**config.mk**
```make
export PLATFORM = ihp-sg13g2
export DESIGN_NAME = arb_grant_port_flat
export DESIGN_NICKNAME = d
export VERILOG_FILES = /design/src/rtl/arb_grant_port_if.sv /design/src/rtl/arb_grant_port.sv /design/src/flat_wrapper.sv
export SDC_FILE = /design/constraint.sdc
export NUM_CORES = 1
export LEC_CHECK = 0
export ABC_AREA = 1
export BUFFER_PORTS_ARGS = -buffer_cell sg13g2_buf_2
export CAP_MARGIN = 10
export CORE_AREA = 18 18 108 111
export DETAILED_ROUTE_END_ITERATION = 10
export DIE_AREA = 0 0 126 129
export PLACE_DENSITY = 0.67
export SETUP_SLACK_MARGIN = 0.2
export SLEW_MARGIN = 5
export SYNTH_ARGS = -nofsm -noshare
export SYNTH_HDL_FRONTEND = slang
export SYNTH_SLANG_ARGS = --single-unit
```
**constraint.sdc**
```tcl
create_clock -name clk -period 1.49 [get_ports clk]
set_clock_uncertainty 0.15 [all_clocks]
set_input_delay 0.149 -clock clk [delete_from_list [all_inputs] [get_ports clk]]
set_output_delay 0.149 -clock clk [all_outputs]
set_load 0.005 [all_outputs]
```
**src/rtl/arb_grant_port_if.sv**
```systemverilog
// Shared slave-port handshake between the grant port (master side) and the downstream slave.
interface arb_grant_port_if #(parameter int W = 8);
  logic         bus_valid;
  logic [W-1:0] bus_data;
  logic         bus_ready;

  modport master (output bus_valid, output bus_data, input bus_ready);
  modport slave  (input bus_valid, input bus_data, output bus_ready);
endinterface

```
**src/rtl/arb_grant_port.sv**
```systemverilog
// Latches the one-hot granted master as owner and streams a fixed-length burst of its
// words onto the shared slave port, signalling done/abort/grant_err back upstream.
module arb_grant_port #(
  parameter int W         = 8,
  parameter int BURST_LEN = 4
) (
  input  logic                 clk,
  input  logic                 reset,
  input  logic [3:0]           grant,
  input  logic [4*W-1:0]       data_in,
  arb_grant_port_if.master     bus,
  output logic [1:0]           owner,
  output logic [3:0]           done,
  output logic                 abort,
  output logic                 grant_err
);
  localparam int         NUM_M   = 4;
  localparam logic [1:0] IDLE    = 2'd0;
  localparam logic [1:0] XFER    = 2'd1;
  localparam logic [1:0] RELEASE = 2'd2;
  localparam logic [3:0] LAST    = 4'(BURST_LEN - 1);

  logic [NUM_M-1:0][W-1:0] words;
  logic [1:0]              state;
  logic [3:0]              beat_cnt;
  logic [W-1:0]            data_q;
  logic [1:0]              enc;
  logic                    multi_hot, one_hot, gown, acc;

  assign words = data_in;

  always_comb begin
    enc = '0;
    for (int k = 0; k < NUM_M; k++)
      if (grant[k]) enc = 2'(k);
  end

  assign multi_hot = (grant != 4'd0) && ((grant & (grant - 4'd1)) != 4'd0);
  assign one_hot   = (grant != 4'd0) && !multi_hot;
  assign gown      = grant[owner];
  assign acc       = (state == XFER) && bus.bus_ready;

  assign bus.bus_valid = (state == XFER);
  assign bus.bus_data  = data_q;

  always_ff @(posedge clk) begin
    if (reset) begin
      state     <= IDLE;
      owner     <= '0;
      beat_cnt  <= '0;
      data_q    <= '0;
      done      <= '0;
      abort     <= 1'b0;
      grant_err <= 1'b0;
    end else begin
      done      <= '0;
      abort     <= 1'b0;
      grant_err <= multi_hot;
      case (state)
        IDLE: begin
          if (one_hot) begin
            owner    <= enc;
            data_q   <= words[enc];
            beat_cnt <= '0;
            state    <= XFER;
          end
        end
        XFER: begin
          // An accepted beat takes priority over a dropped grant, so a final
          // handshake coincident with the drop still completes the burst.
          if (acc) begin
            if (beat_cnt == LAST) begin
              done  <= 4'd1 << owner;
              state <= RELEASE;
            end else begin
              beat_cnt <= beat_cnt + 4'd1;
              data_q   <= words[owner];
            end
          end else if (!gown) begin
            abort <= 1'b1;
            state <= IDLE;
          end
        end
        RELEASE: begin
          if (!gown) state <= IDLE;
        end
        default: state <= IDLE;
      endcase
    end
  end
endmodule
```
**src/flat_wrapper.sv**
```systemverilog
// flat-port wrapper written by rule: the top's interface ports become plain ports
module arb_grant_port_flat 
#(
  parameter int W         = 8,
  parameter int BURST_LEN = 4
)
  (clk, reset, grant, data_in, owner, done, abort, grant_err, bus_bus_valid, bus_bus_data, bus_bus_ready);
  arb_grant_port_if #(.W(W)) bus_i ();
  input  logic clk;
  input  logic reset;
  input  logic [3:0] grant;
  input  logic [4*W-1:0] data_in;
  output logic [1:0] owner;
  output logic [3:0] done;
  output logic abort;
  output logic grant_err;
  output wire logic [$bits(bus_i.bus_valid)-1:0] bus_bus_valid;
  output wire logic [$bits(bus_i.bus_data)-1:0] bus_bus_data;
  input wire logic [$bits(bus_i.bus_ready)-1:0] bus_bus_ready;
  assign bus_bus_valid = bus_i.bus_valid;
  assign bus_bus_data = bus_i.bus_data;
  assign bus_i.bus_ready = bus_bus_ready;
  arb_grant_port #(.W(W), .BURST_LEN(BURST_LEN)) u_core (.clk(clk), .reset(reset), .grant(grant), .data_in(data_in), .bus(bus_i), .owner(owner), .done(done), .abort(abort), .grant_err(grant_err));
endmodule
```
==> impl.org, run 1 <==
** Timing
- The final max-slew violation count is 0.
- Setup repair after global routing left no endpoint under its margin.
- In the finished design, the share of the clock period the worst path needs comes to 0.812.
- The max-fanout violation count is 0.
- Count of endpoints failing hold in the final timing report :: 0
- The worst pin sits at a relative slew slack of 0.921.
- Sum of negative setup slack :: 0 ns
- Fmax :: 826 MHz
- Number of setup violations in the final report :: 0
- Transition time of the tightest slew-check pin :: 0.199 ns
- The worst path in the final design needs a cycle of 1.21 ns, including I/O delays and setup.
- Hold WS :: 0.0926 ns

** Yosys
- Register area share after synthesis :: 0.309
- The largest total area in the synthesized netlist belongs to dfrbpq_1.
- Cell types with the largest area share after synthesis :: dfrbpq_1 (31%), nand2_1 (20%), nand3_1 (8.6%), inv_1 (7.8%), a21oi_1 (6.5%)
- Of the post-synthesis cell area, the dominant cell type holds 0.309.
- A synthesized cell averages 10.9 um2.
- Total standard cell area after synthesis :: 3490 um2
- Sorting the synthesized cells by how often they occur yields nand2_1 (94), inv_1 (50), nand3_1 (33).
- The synthesized design contains 22 register bits.
- In the synthesized netlist, the number of instances is 319.
- The most common cell in the synthesized netlist is nand2_1.
- The most used flip-flop cell after synthesis is dfrbpq_1.
- In this run, distinct cell masters in the synthesized netlist total 21.
- For this run, the number of Yosys warnings is 1.

** Setup path
- Worst Setup End Kind :: flip-flop
- Among the stages of the critical path, the cell type that occurs most often is buf_2.
- Along the worst path, the maximum fanout reaches 6.
- Crit path DAT :: 1.14 ns
- For this design, the slowest cell found on the critical path is dlygate4sd3_1.
- Data required, critical path :: 1.42 ns
- The setup path with the least slack is of type in -> reg.
- CP cell instances :: dlygate4sd3_1, buf_2, inv_1, buf_1, buf_2, nand2_1, nor2_2
- Startpoint class of the critical path :: input pin
- Max stage delay on crit path :: 0.36 ns

** Global route
- Pin count of the biggest net entering global routing :: 9
- Metal4 layer usage reported by global route :: 0.00243
- Remaining global-route overflow :: 0
- In the global route stage, Metal3 resource usage came out at 0.0964.
- The via count of the first global-routing pass came to 2103.
- Most used routing layer in global routing :: Metal2
- Wire length of the first global-routing pass :: 12900 um
- Metal2 usage in global routing :: 0.198
- In the global route stage, overall resource usage came out at 0.0704.
- Initial antenna violation count :: 0

** CTS
- CTS tree :: built
- The clock net in this run drives a total of 22 sinks.
- Clock transition at the registers of the reported paths :: 0.04 ns
- Clock network latency to the later pin of the worst-skew pair :: 0.19 ns
- Clock Tree Root :: buf_4
- The clock tree synthesis step divided the H-tree into 2 levels.
- Total CTS buffers :: 5
- The longest clock path from root to sink contains 2 buffers.

** Route
- Using the TritonRoute via totals, the vias-per-cell ratio works out to 5.15.
- Vias after detailed routing :: 2169
- First-pass detailed-route iteration total :: 4
- The count of nets left with antenna violations once routing finished came out at 0.
- Total Routed Length :: 7990 um
- Dividing the detail-routed wire length by the instance count gives 19.0 um.
- Iteration-0 DRC count of the detailed router :: 94
- DRC violation count after routing :: 0

** Floorplanning
- DIE HEIGHT :: 129 um
- Starting utilization of the core area :: 0.429
- Across the placement rows, the number of tap cells is 0.
- Area inside the core boundary :: 8140 um2
- The die covers 16300 um2.
- Top-level port count :: 56
- In this run the horizontal extent of the chip is 126 um.
- After floorplanning, the core was divided into 24 placement rows.

** Power and ir drop
- The internal power of the cells totals 1180 uW.
- Power density of the placed cells :: 362 nW/um2
- Pleak :: 0.246 uW
- Share of power burned in the clock network :: 0.162
- Net switching component of the power :: 396 uW
- Power comes to 1580 uW.
- The share of total power dissipated in combinational logic is 0.281.
- Of the total power, the share spent switching nets is 0.251.
- Worst VDD drop :: 4130 uV
- The share of total power dissipated in sequential elements is 0.556.

** Placed design
- Number of placed instances, taps included :: 402
- Post-placement cell area :: 4140 um2
- PortBufs :: 55
- At the end of routability-driven placement, the weighted congestion stood at 0.523.
- After legalization and detailed placement, the total HPWL measured 6560 um.

** Finish
- Fin area :: 4350 um2
- After the last flow step, the layout net total stands at 460.
- Share of cells above drive strength 1 :: 0.238
- The area growth from synthesis to layout is 24.7%.
- The repair_antennas step left the layout with diodes totalling 0.
- After the flow finishes, the layout carries non-filler instances totaling 421.

** Hold path
- The path class of the tightest hold or removal check is in -> reg.

** Run status
- The run finished with clean final reports.

** Run
- Across the run, the number of max-cap violations was 0.
[critical path, delay by kind of cell]
family | cells | cell delay (ns)
buffers and inverters | 5 | 0.85
and+or+nand+nor | 2 | 0.13
[layout by cell type, fill, tap and decap left out]
| master | n |
|---|---|
| nor2b_2 | 7 |
| nand3_1 | 33 |
| a21oi_2 | 1 |
| dfrbpq_1 | 21 |
| nand2_2 | 13 |
| inv_2 | 3 |
| tiehi | 22 |
| buf_1 | 25 |
| buf_4 | 7 |
| nor2b_1 | 3 |
| buf_2 | 59 |
| o21ai_1 | 22 |
| inv_1 | 51 |
| buf_8 | 1 |
| nor2_2 | 8 |
| nand2_1 | 94 |
| and2_1 | 1 |
| nor4_1 | 1 |
| dfrbpq_2 | 1 |
| a21oi_1 | 25 |
| nor2_1 | 20 |
| dlygate4sd3_1 | 2 |
| nor3_1 | 1 |
[stage by stage]
step	setup slack (ns)	utilization
6_report	0.280	0.535
5_1_grt	0.191	0.535
4_1_cts	0.204	0.523
3_5_place_dp	0.164	0.508
3_3_place_gp	0.159	0.508
2_1_floorplan	0.456	-
[registers in the layout, summed over array words and instances, names as in the netlist]
name	flops
u_core.bus.bus_data	8
u_core.beat_cnt	4
u_core.done	4
u_core.owner	2
u_core.state	2
u_core.abort	1
u_core.grant_err	1
[per-layer routing]
layer,vias to the layer above,part of all wire,routed length [um]
Metal5,-,0,0
Metal4,0,0.045,361
Metal3,65,0.39,3160
Metal2,922,0.56,4480
Metal1,1182,-,-
[cells by family after synthesis]
| family | after synthesis | synth area share |
|---|---|---|
| simple gates | 181 | 0.430 |
| buf+inv | 67 | 0.134 |
| compound gates | 48 | 0.126 |
| flops | 22 | 0.309 |
| other cells | 1 | 0.00208 |
[path summary, 6_finish.rpt]
| kind | start | cells after the start | endpoint | slack (ns) |
|---|---|---|---|---|
| setup / recovery | reset | 7 | u_core.bus.bus_data[2]$_SDFFE_PP0P_ | 0.28 |
| hold / removal | bus_bus_ready | 6 | u_core.state[0]$_SDFFE_PP0P_ | 0.09 |
| setup reg to reg | u_core.beat_cnt[0]$_SDFFE_PP0P_ | 9 | u_core.bus.bus_data[7]$_SDFFE_PP0P_ | 0.30 |
| hold reg to reg | u_core.owner[0]$_SDFFE_PP0P_ | 1 | u_core.done[2]$_SDFF_PP0_ | 0.17 |
[repair_timing]
item	in CTS	in global routing
endpoints found under the hold margin	5	0
setup endpoints to repair	5	11
setup buffers	0	10
gates resized for setup	3	7
hold buffers	2	0
[power by group through the flow]
stage               combinational (uW)  clock [uW]  sequential [uW]
floorplan                          292           0              881
global placement                   419           0              887
detailed placement                 425           0              887
CTS                                432         265              877
global route                       500         291              880
finish                             443         256              877
[final cells by class]
class                           count  area, um2
Multi-Input combinational cell    229       1940
Timing Repair Buffer               89        802
Clock inverter                      2       10.9
Sequential cell                    22       1080
Fill cell                         535       3790
Inverter                           52        288
Tie cell                           22        160
Clock buffer                        5       72.6
Note: power is estimated with default switching activity, not from simulation.
==> run 2, diff against run 1 <==
- clock period: 1.49 -> 1.13 ns (I/O delays scaled with it)
==> run 2 against run 1 <==
Effect of this change:
- non-clock buffer count is 25 higher
- clock power increased by 43%
- critical path depth is 2 higher
- global-route usage up 0.32 points
- routed wire length is 4.4% higher
- hold slack worse by 0.073 ns
- clock-buffer cell count increased by 1
- design area up 11%
- critical path type is now reg -> reg
==> impl.org, run 2 (synthesized netlist as in run 1, its figures left out) <==
** Route
- Iteration-0 DRC count of the detailed router :: 153 (was 94)
- Total Routed Length :: 8350 um (was 7990 um)
- Via-to-Cell Ratio :: 4.97 (was 5.15)
- Metal3 WL post-DR :: 3300 um (was 3160 um)
- The number of detailed-routing iterations run before antenna repair was 4 (unchanged).
- Vias after detailed routing :: 2223 (was 2169)
- The total DRC errors in the routed layout is 0 (unchanged).
- The count of nets left with antenna violations after detail routing is 0 (unchanged).
- Routed WL per cell :: 18.7 um (was 19.0 um)
- Wire length on Metal4 :: 430 um (was 361 um)
- Metal2 Wirelength :: 4620 um (was 4480 um)

** Finish
- Top library cells by usage in the layout, fill and taps aside: nand2_1 (88), buf_2 (68), inv_1 (48) (was nand2_1 (94), buf_2 (59), inv_1 (51)).
- The number of nets at the end of the flow came to 485 (was 460).
- Largest register FFs :: 8 (unchanged)
- The ratio of cells with drive above 1 in the final layout was 0.320 (was 0.238).
- Count of inserted antenna diode cells :: 0 (unchanged)
- Final cell utilization of the core :: 0.592 (was 0.535)
- The filler cell count came to 477 (was 535).
- Seq. cell area :: 1090 um2 (was 1080 um2)
- Multi-input logic area :: 1990 um2 (was 1940 um2)
- Synthesis-to-finish area growth :: 38.0% (was 24.7%)
- Commonest non-fill, non-tap cell in the layout :: nand2_1 (unchanged)

** CTS
- The buffer depth of the longest clock path is 2 (unchanged).
- The level count of the clock H-tree was 2 (unchanged).
- The clock insertion delay at the later pin of the skew report was 0.20 ns (was 0.19 ns).
- Clock transition at the registers of the reported paths :: 0.05 ns (was 0.04 ns)
- Clk sinks :: 22 (unchanged)
- Clock Tree Root :: buf_4 (unchanged)
- Total CTS buffers :: 5 (unchanged)
- CTS tree :: built (unchanged)

** Floorplanning
- The number of tapcells was 0 (unchanged).
- The area enclosed by the die boundary came to 16300 um2 (unchanged).
- Number of standard-cell rows in the floorplan :: 24 (unchanged)
- Top-level port count :: 56 (unchanged)
- Area inside the core boundary :: 8140 um2 (unchanged)
- The chip height came to 129 um (unchanged).
- Starting utilization of the core area :: 0.429 (unchanged)
- The horizontal extent of the die came to 126 um (unchanged).

** Global route
- Remaining global-route overflow :: 0 (unchanged)
- The via count of the first global-routing pass came to 2160 (was 2103).
- Overall fraction of global-route tracks in use :: 0.0737 (was 0.0704)
- The wire length of the first global-routing pass was 13400 um (was 12900 um).
- Pin count of the biggest net entering global routing :: 9 (unchanged)
- Initial antenna violation count :: 0 (unchanged)

** Timing
- The setup slack of the critical path after layout was 0.0409 ns (was 0.280 ns).
- Hold WS :: 0.0196 ns (was 0.0926 ns)
- Transition time of the tightest slew-check pin :: 0.171 ns (was 0.199 ns)
- The count of final hold-check violations is 0 (unchanged).
- Of the available clock period, the critical path in the final layout requires 0.964.
- The clock period could shrink to 1.09 ns.
- Setup repair after global routing missed its margin: true (was false).
- The max-fanout violation count was 0 (unchanged).
- Number of setup violations in the final report :: 0 (unchanged)
- The final max-slew violation count is 0 (unchanged).
- Fmax :: 918 MHz
- The worst slew slack as a fraction of its limit is 0.932 (was 0.921).

** Setup path
- The number of cell instances on the worst register-to-register path is 9 (unchanged).
- Capturing point of the worst reg2reg path :: u_core.beat_cnt[0]$_SDFFE_PP0P_ (was u_core.bus.bus_data[7]$_SDFFE_PP0P_)
- Crit path max fanout :: 4 (was 6)
- Reg2Reg Setup Slack :: 0.04 ns (was 0.30 ns)
- Data required, critical path :: 1.05 ns (was 1.42 ns)
- Crit path DAT :: 1.01 ns (was 1.14 ns)
- Type of the setup path with the least slack :: reg -> reg (was in -> reg)
- Reg-to-reg critical path startpoint :: u_core.state[1]$_SDFFE_PP0P_ (was u_core.beat_cnt[0]$_SDFFE_PP0P_)
- The critical path capture point type was a flip-flop (unchanged).
- Startpoint class of the critical path :: flip-flop (was input pin)

** Hold path
- Worst Hold End :: u_core.state[0]$_SDFFE_PP0P_ (unchanged)
- Type of the tightest min-delay check :: in -> reg (unchanged)
- Worst hold path depth :: 4 (was 6)
- The hold path startpoint was reset (was bus_bus_ready).

** Placed design
- Placement-stage worst setup slack :: -0.0760 ns (was 0.164 ns)
- Weighted congestion at the end of routability-driven global placement :: 0.513 (was 0.523)
- Total half-perimeter wirelength after legalization and detailed placement :: 6500 um (was 6560 um)
- The count of buffers inserted at the top-level ports was 55 (unchanged).

** Power and ir drop
- Pleak :: 0.234 uW (was 0.246 uW)
- Power density of the placed cells :: 464 nW/um2 (was 362 nW/um2)
- Worst VDD drop :: 4920 uV (was 4130 uV)

** Run status
- Status: complete, no violations (unchanged).

** Run
- The max-capacitance violation count came to 0 (unchanged).
-- run 2: stage by stage --
stage | instances | power, uW | setup TNS [ns] | instance area, um2
after floorplan | 340 | 1570 | 0 | 3700
after global placement | 419 | 1790 | 0 | 4400
after detailed placement | 419 | 1800 | -0.187 | 4400
after CTS | 444 | 2230 | 0 | 4740
after global routing | 447 | 2360 | -0.195 | 4820
final | 447 | 2240 | 0 | 4820
-- run 2: worst max-delay path by stage --
stage / to / slack [ns] / depth (start not counted) / start
global route: u_core.beat_cnt[0]$_SDFFE_PP0P_ / -0.04 / 9 / u_core.state[1]$_SDFFE_PP0P_
detailed placement: u_core.bus.bus_data[0]$_SDFFE_PP0P_ / -0.08 / 10 / grant[2]
finish: u_core.beat_cnt[0]$_SDFFE_PP0P_ / 0.04 / 9 / u_core.state[1]$_SDFFE_PP0P_
global placement: u_core.owner[0]$_SDFFE_PP0P_ / 0.002 / 9 / grant[2]
floorplan: u_core.bus.bus_data[1]$_SDFFE_PP0P_ / 0.10 / 9 / u_core.beat_cnt[0]$_SDFFE_PP0P_
CTS: u_core.bus.bus_data[7]$_SDFFE_PP0P_ / 0.05 / 9 / u_core.state[1]$_SDFFE_PP0P_
-- run 2: layer usage --
layer,part of all wire,vias up,GRT usage
Metal1,-,1234,-
Metal2,0.55,925,0.204
Metal3,0.40,64,0.102
Metal4,0.052,0,0.00365
Metal5,0,-,0
-- run 2: worst max-delay path, stage by stage (launching register included) --
cell	delay [ns]
dfrbpq_2	0.20
inv_2	0.03
nand2_2	0.08
nor2b_2	0.08
buf_1	0.08
buf_1	0.06
buf_1	0.06
buf_2	0.07
o21ai_1	0.08
a21oi_1	0.07
-- run 2: layout make-up --
type / count / area share
Sequential cell: 22 / 0.225
Tie cell: 22 / 0.0331
Clock inverter: 2 / 0.00226
Multi-Input combinational cell: 229 / 0.413
Clock buffer: 6 / 0.0166
Inverter: 52 / 0.0625
Timing Repair Buffer: 114 / 0.247
-- run 2: what timing repair did --
item	4_1_cts	5_1_grt
endpoints found under the hold margin	5	0
hold buffers	2	0
pin swaps	8	8
endpoints found under the setup margin	23	24
setup buffers	15	3
gates resized for setup	22	12
-- run 2: power by group --
part	total, uW	internal (uW)	switching, uW
logic	717	354	363
clock network	365	179	187
registers	1160	1130	23.4
==> run 3, diff against run 2 <==
- SETUP_SLACK_MARGIN: 0.2 -> not set
==> run 3 against run 2 <==
Effect of this change:
- die area stayed put
- critical endpoint is now u_core.beat_cnt[2]$_SDFFE_PP0P_
- via count is 3.4% lower
- power is 4.0% lower
- final cell count is 1.6% lower
==> impl.org, run 3 (synthesized netlist as in run 1, its figures left out) <==
** Run status
- Status: complete, no violations (unchanged).

** Placed design
- Weighted congestion at the end of routability-driven global placement :: 0.524 (was 0.513)
- The count of buffers inserted at the top-level ports was 55 (unchanged).
- Total half-perimeter wirelength after legalization and detailed placement :: 6410 um (was 6500 um)
- Post-placement cell area :: 4420 um2 (was 4400 um2)

** Timing
- The final critical-path required period came to 1.09 ns (about the same).
- The count of final hold-check violations came to 0 (unchanged).
- The upper clock frequency limit came to 919 MHz (was 918 MHz).
- Final Max Slew Viols :: 0 (unchanged)
- Ratio of final minimum period to clock period :: 0.963 (was 0.964)
- Number of setup violations in the final report :: 0 (unchanged)
- The max-fanout violation count is 0 (unchanged).
- Transition time of the tightest slew-check pin :: 0.167 ns (was 0.171 ns)
- The worst slew slack as a fraction of its limit came to 0.933 (was 0.932).
- Setup repair after global routing missed its margin :: true (unchanged)

** Finish
- The ratio of cells with drive above 1 in the final layout was 0.266 (was 0.320).
- Count of inserted antenna diode cells :: 0 (unchanged)
- The commonest non-fill, non-tap cell in the layout is nand2_1 (unchanged).
- Fin area :: 4630 um2 (was 4820 um2)
- Synthesis-to-finish area growth :: 32.6% (was 38.0%)
- Top library cells by usage in the layout, fill and taps aside :: nand2_1 (94), buf_2 (63), inv_1 (49) (was nand2_1 (88), buf_2 (68), inv_1 (48))
- Largest register FFs :: 8 (unchanged)
- The final standard cell utilization of the core is 0.569 (was 0.592).
- The number of nets at the end of the flow was 479 (was 485).
- The filler cell count was 525 (was 477).

** CTS
- The buffer depth of the longest clock path was 2 (unchanged).
- Total CTS buffers :: 5 (unchanged)
- Clock network latency to the later pin of the worst-skew pair :: 0.19 ns (was 0.20 ns)
- Clock transition at the registers of the reported paths :: 0.05 ns (about the same)
- The clock tree root driver cell was buf_4 (unchanged).
- The number of clock sinks seen by CTS was 22 (unchanged).
- CTS tree :: built (unchanged)
- The level count of the clock H-tree was 2 (unchanged).

** Run
- MaxCap Viol Count :: 0 (unchanged)

** Power and ir drop
- The worst vdd rail ir drop came to 6230 uV (was 4920 uV).
- Power density of the placed cells :: 464 nW/um2 (about the same)
- The leakage power of the design was 0.233 uW (was 0.234 uW).

** Floorplanning
- The area enclosed by the die boundary was 16300 um2 (unchanged).
- The I/O pin count is 56 (unchanged).
- Tapcell Cnt :: 0 (unchanged)
- The effective utilization at floorplan was 0.429 (unchanged).
- The number of placement rows is 24 (unchanged).
- The horizontal extent of the die came to 126 um (unchanged).
- The area of the placeable core came to 8140 um2 (unchanged).
- The chip height was 129 um (unchanged).

** Setup path
- Reg2Reg Setup Slack :: 0.04 ns (about the same)
- The type of the worst setup path was reg -> reg (unchanged).
- The launching element type of the critical path is a flip-flop (unchanged).
- The number of cell instances on the worst register-to-register path came to 7 (was 9).
- Capturing point of the worst reg2reg path :: u_core.beat_cnt[2]$_SDFFE_PP0P_ (was u_core.beat_cnt[0]$_SDFFE_PP0P_)
- Data required, critical path :: 1.04 ns (was 1.05 ns)
- The arrival time of the worst setup path was 1.00 ns (was 1.01 ns).
- The largest fanout on the critical path came to 5 (was 4).
- The capture point of the worst path is u_core.beat_cnt[2]$_SDFFE_PP0P_ (was u_core.beat_cnt[0]$_SDFFE_PP0P_).
- Reg-to-reg critical path startpoint :: u_core.beat_cnt[0]$_SDFFE_PP0P_ (was u_core.state[1]$_SDFFE_PP0P_)
- The worst setup path startpoint was u_core.beat_cnt[0]$_SDFFE_PP0P_ (was u_core.state[1]$_SDFFE_PP0P_).
- The critical path capture point type is a flip-flop (unchanged).

** Global route
- The wire length of the first global-routing pass came to 12400 um (was 13400 um).
- The total congestion overflow came to 0 (unchanged).
- The initial antenna violation count came to 0 (unchanged).
- The via count of the first global-routing pass was 2039 (was 2160).
- Overall fraction of global-route tracks in use :: 0.0683 (was 0.0737)
- Pin count of the biggest net entering global routing :: 9 (unchanged)

** Route
- Wire length on Metal4 :: 312 um (was 430 um)
- The number of detailed-routing iterations run before antenna repair is 4 (unchanged).
- The Metal2 layer wirelength in the final routing was 4610 um (was 4620 um).
- The DRC marker count from the first detailed-route iteration was 105 (was 153).
- Metal3 WL post-DR :: 2890 um (was 3300 um)
- The sum of routed wire length over all layers came to 7820 um (was 8350 um).
- The total DRC errors in the routed layout came to 0 (unchanged).
- Via-to-Cell Ratio :: 4.88 (was 4.97)
- The number of vias after detailed routing came to 2147 (was 2223).
- Routed WL per cell :: 17.8 um (was 18.7 um)
- The count of nets left with antenna violations after detail routing came to 0 (unchanged).

** Hold path
- The class of the worst hold path is in -> reg (unchanged).
[run 3: changes by cell type in the layout (fill, tap and decap cells not counted), moves of 5 or more]
cell / previous run / this run
buf_4: 13 / 8
buf_1: 27 / 32
buf_2: 68 / 63
nand2_2: 19 / 13
nand2_1: 88 / 94
[run 3: repair_timing]
item / in CTS / in global routing
endpoints found under the hold margin: 5 / 0
setup buffers: 0 / 6
resized for setup: 2 / 10
hold buffers: 2 / 0
endpoints found under the setup margin: 2 / 20
pin swaps: 0 / 6
[run 3: per-stage QoR]
| step | worst slack (ns) | power [uW] | instances | TNS (ns) | hold slack, ns |
|---|---|---|---|---|---|
| after floorplan | 0.0962 | 1550 | 340 | 0 | 0.0157 |
| after global placement | 0.0131 | 1780 | 425 | 0 | 0.105 |
| after detailed placement | -0.00385 | 1790 | 425 | -0.00385 | 0.105 |
| after CTS | 0.0168 | 2140 | 434 | 0 | 0.0335 |
| after global routing | -0.0210 | 2280 | 440 | -0.118 | 0.0742 |
| final | 0.0419 | 2150 | 440 | 0 | 0.0579 |
[run 3: per-layer routing]
layer	share of wire	GRT usage	vias up
Metal2	0.59	0.198	868
Metal1	-	-	1223
Metal4	0.040	0.00335	0
Metal5	0	0	-
Metal3	0.37	0.0883	56
[run 3: how the worst min path moves through the flow]
| stage | start | endpoint | depth (start not counted) |
|---|---|---|---|
| 3_3_place_gp | bus_bus_ready | u_core.abort$_SDFF_PP0_ | 2 |
| 5_1_grt | bus_bus_ready | u_core.state[0]$_SDFFE_PP0P_ | 6 |
| 4_1_cts | bus_bus_ready | u_core.state[0]$_SDFFE_PP0P_ | 6 |
| 2_1_floorplan | reset | u_core.beat_cnt[1]$_SDFFE_PP0P_ | 1 |
| 3_5_place_dp | bus_bus_ready | u_core.abort$_SDFF_PP0_ | 2 |
| 6_report | bus_bus_ready | u_core.state[0]$_SDFFE_PP0P_ | 6 |
[run 3: worst max-delay path, cell delays in order (launching register included)]
cell and delay [ns]:
dfrbpq_1 0.20, nand2_2 0.06, inv_2 0.04, nand3_1 0.11
nand2_2 0.10, buf_2 0.12, nand3_1 0.09, a21oi_1 0.09
[run 3: where the power goes]
part | internal, uW | total (uW) | switching, uW
Combinational | 314 | 650 | 336
Clock | 168 | 342 | 174
Sequential | 1130 | 1160 | 23.7
Total | 1610 | 2150 | 534
[run 3: final cells by class]
class                           count  area (um2)  share of cell area
Clock buffer                        5        72.6              0.0157
Clock inverter                      2        10.9             0.00235
Inverter                           52         292              0.0631
Multi-Input combinational cell    229        1950               0.420
Sequential cell                    22        1080               0.234
Tie cell                           22         160              0.0345
Timing Repair Buffer              108        1070               0.231
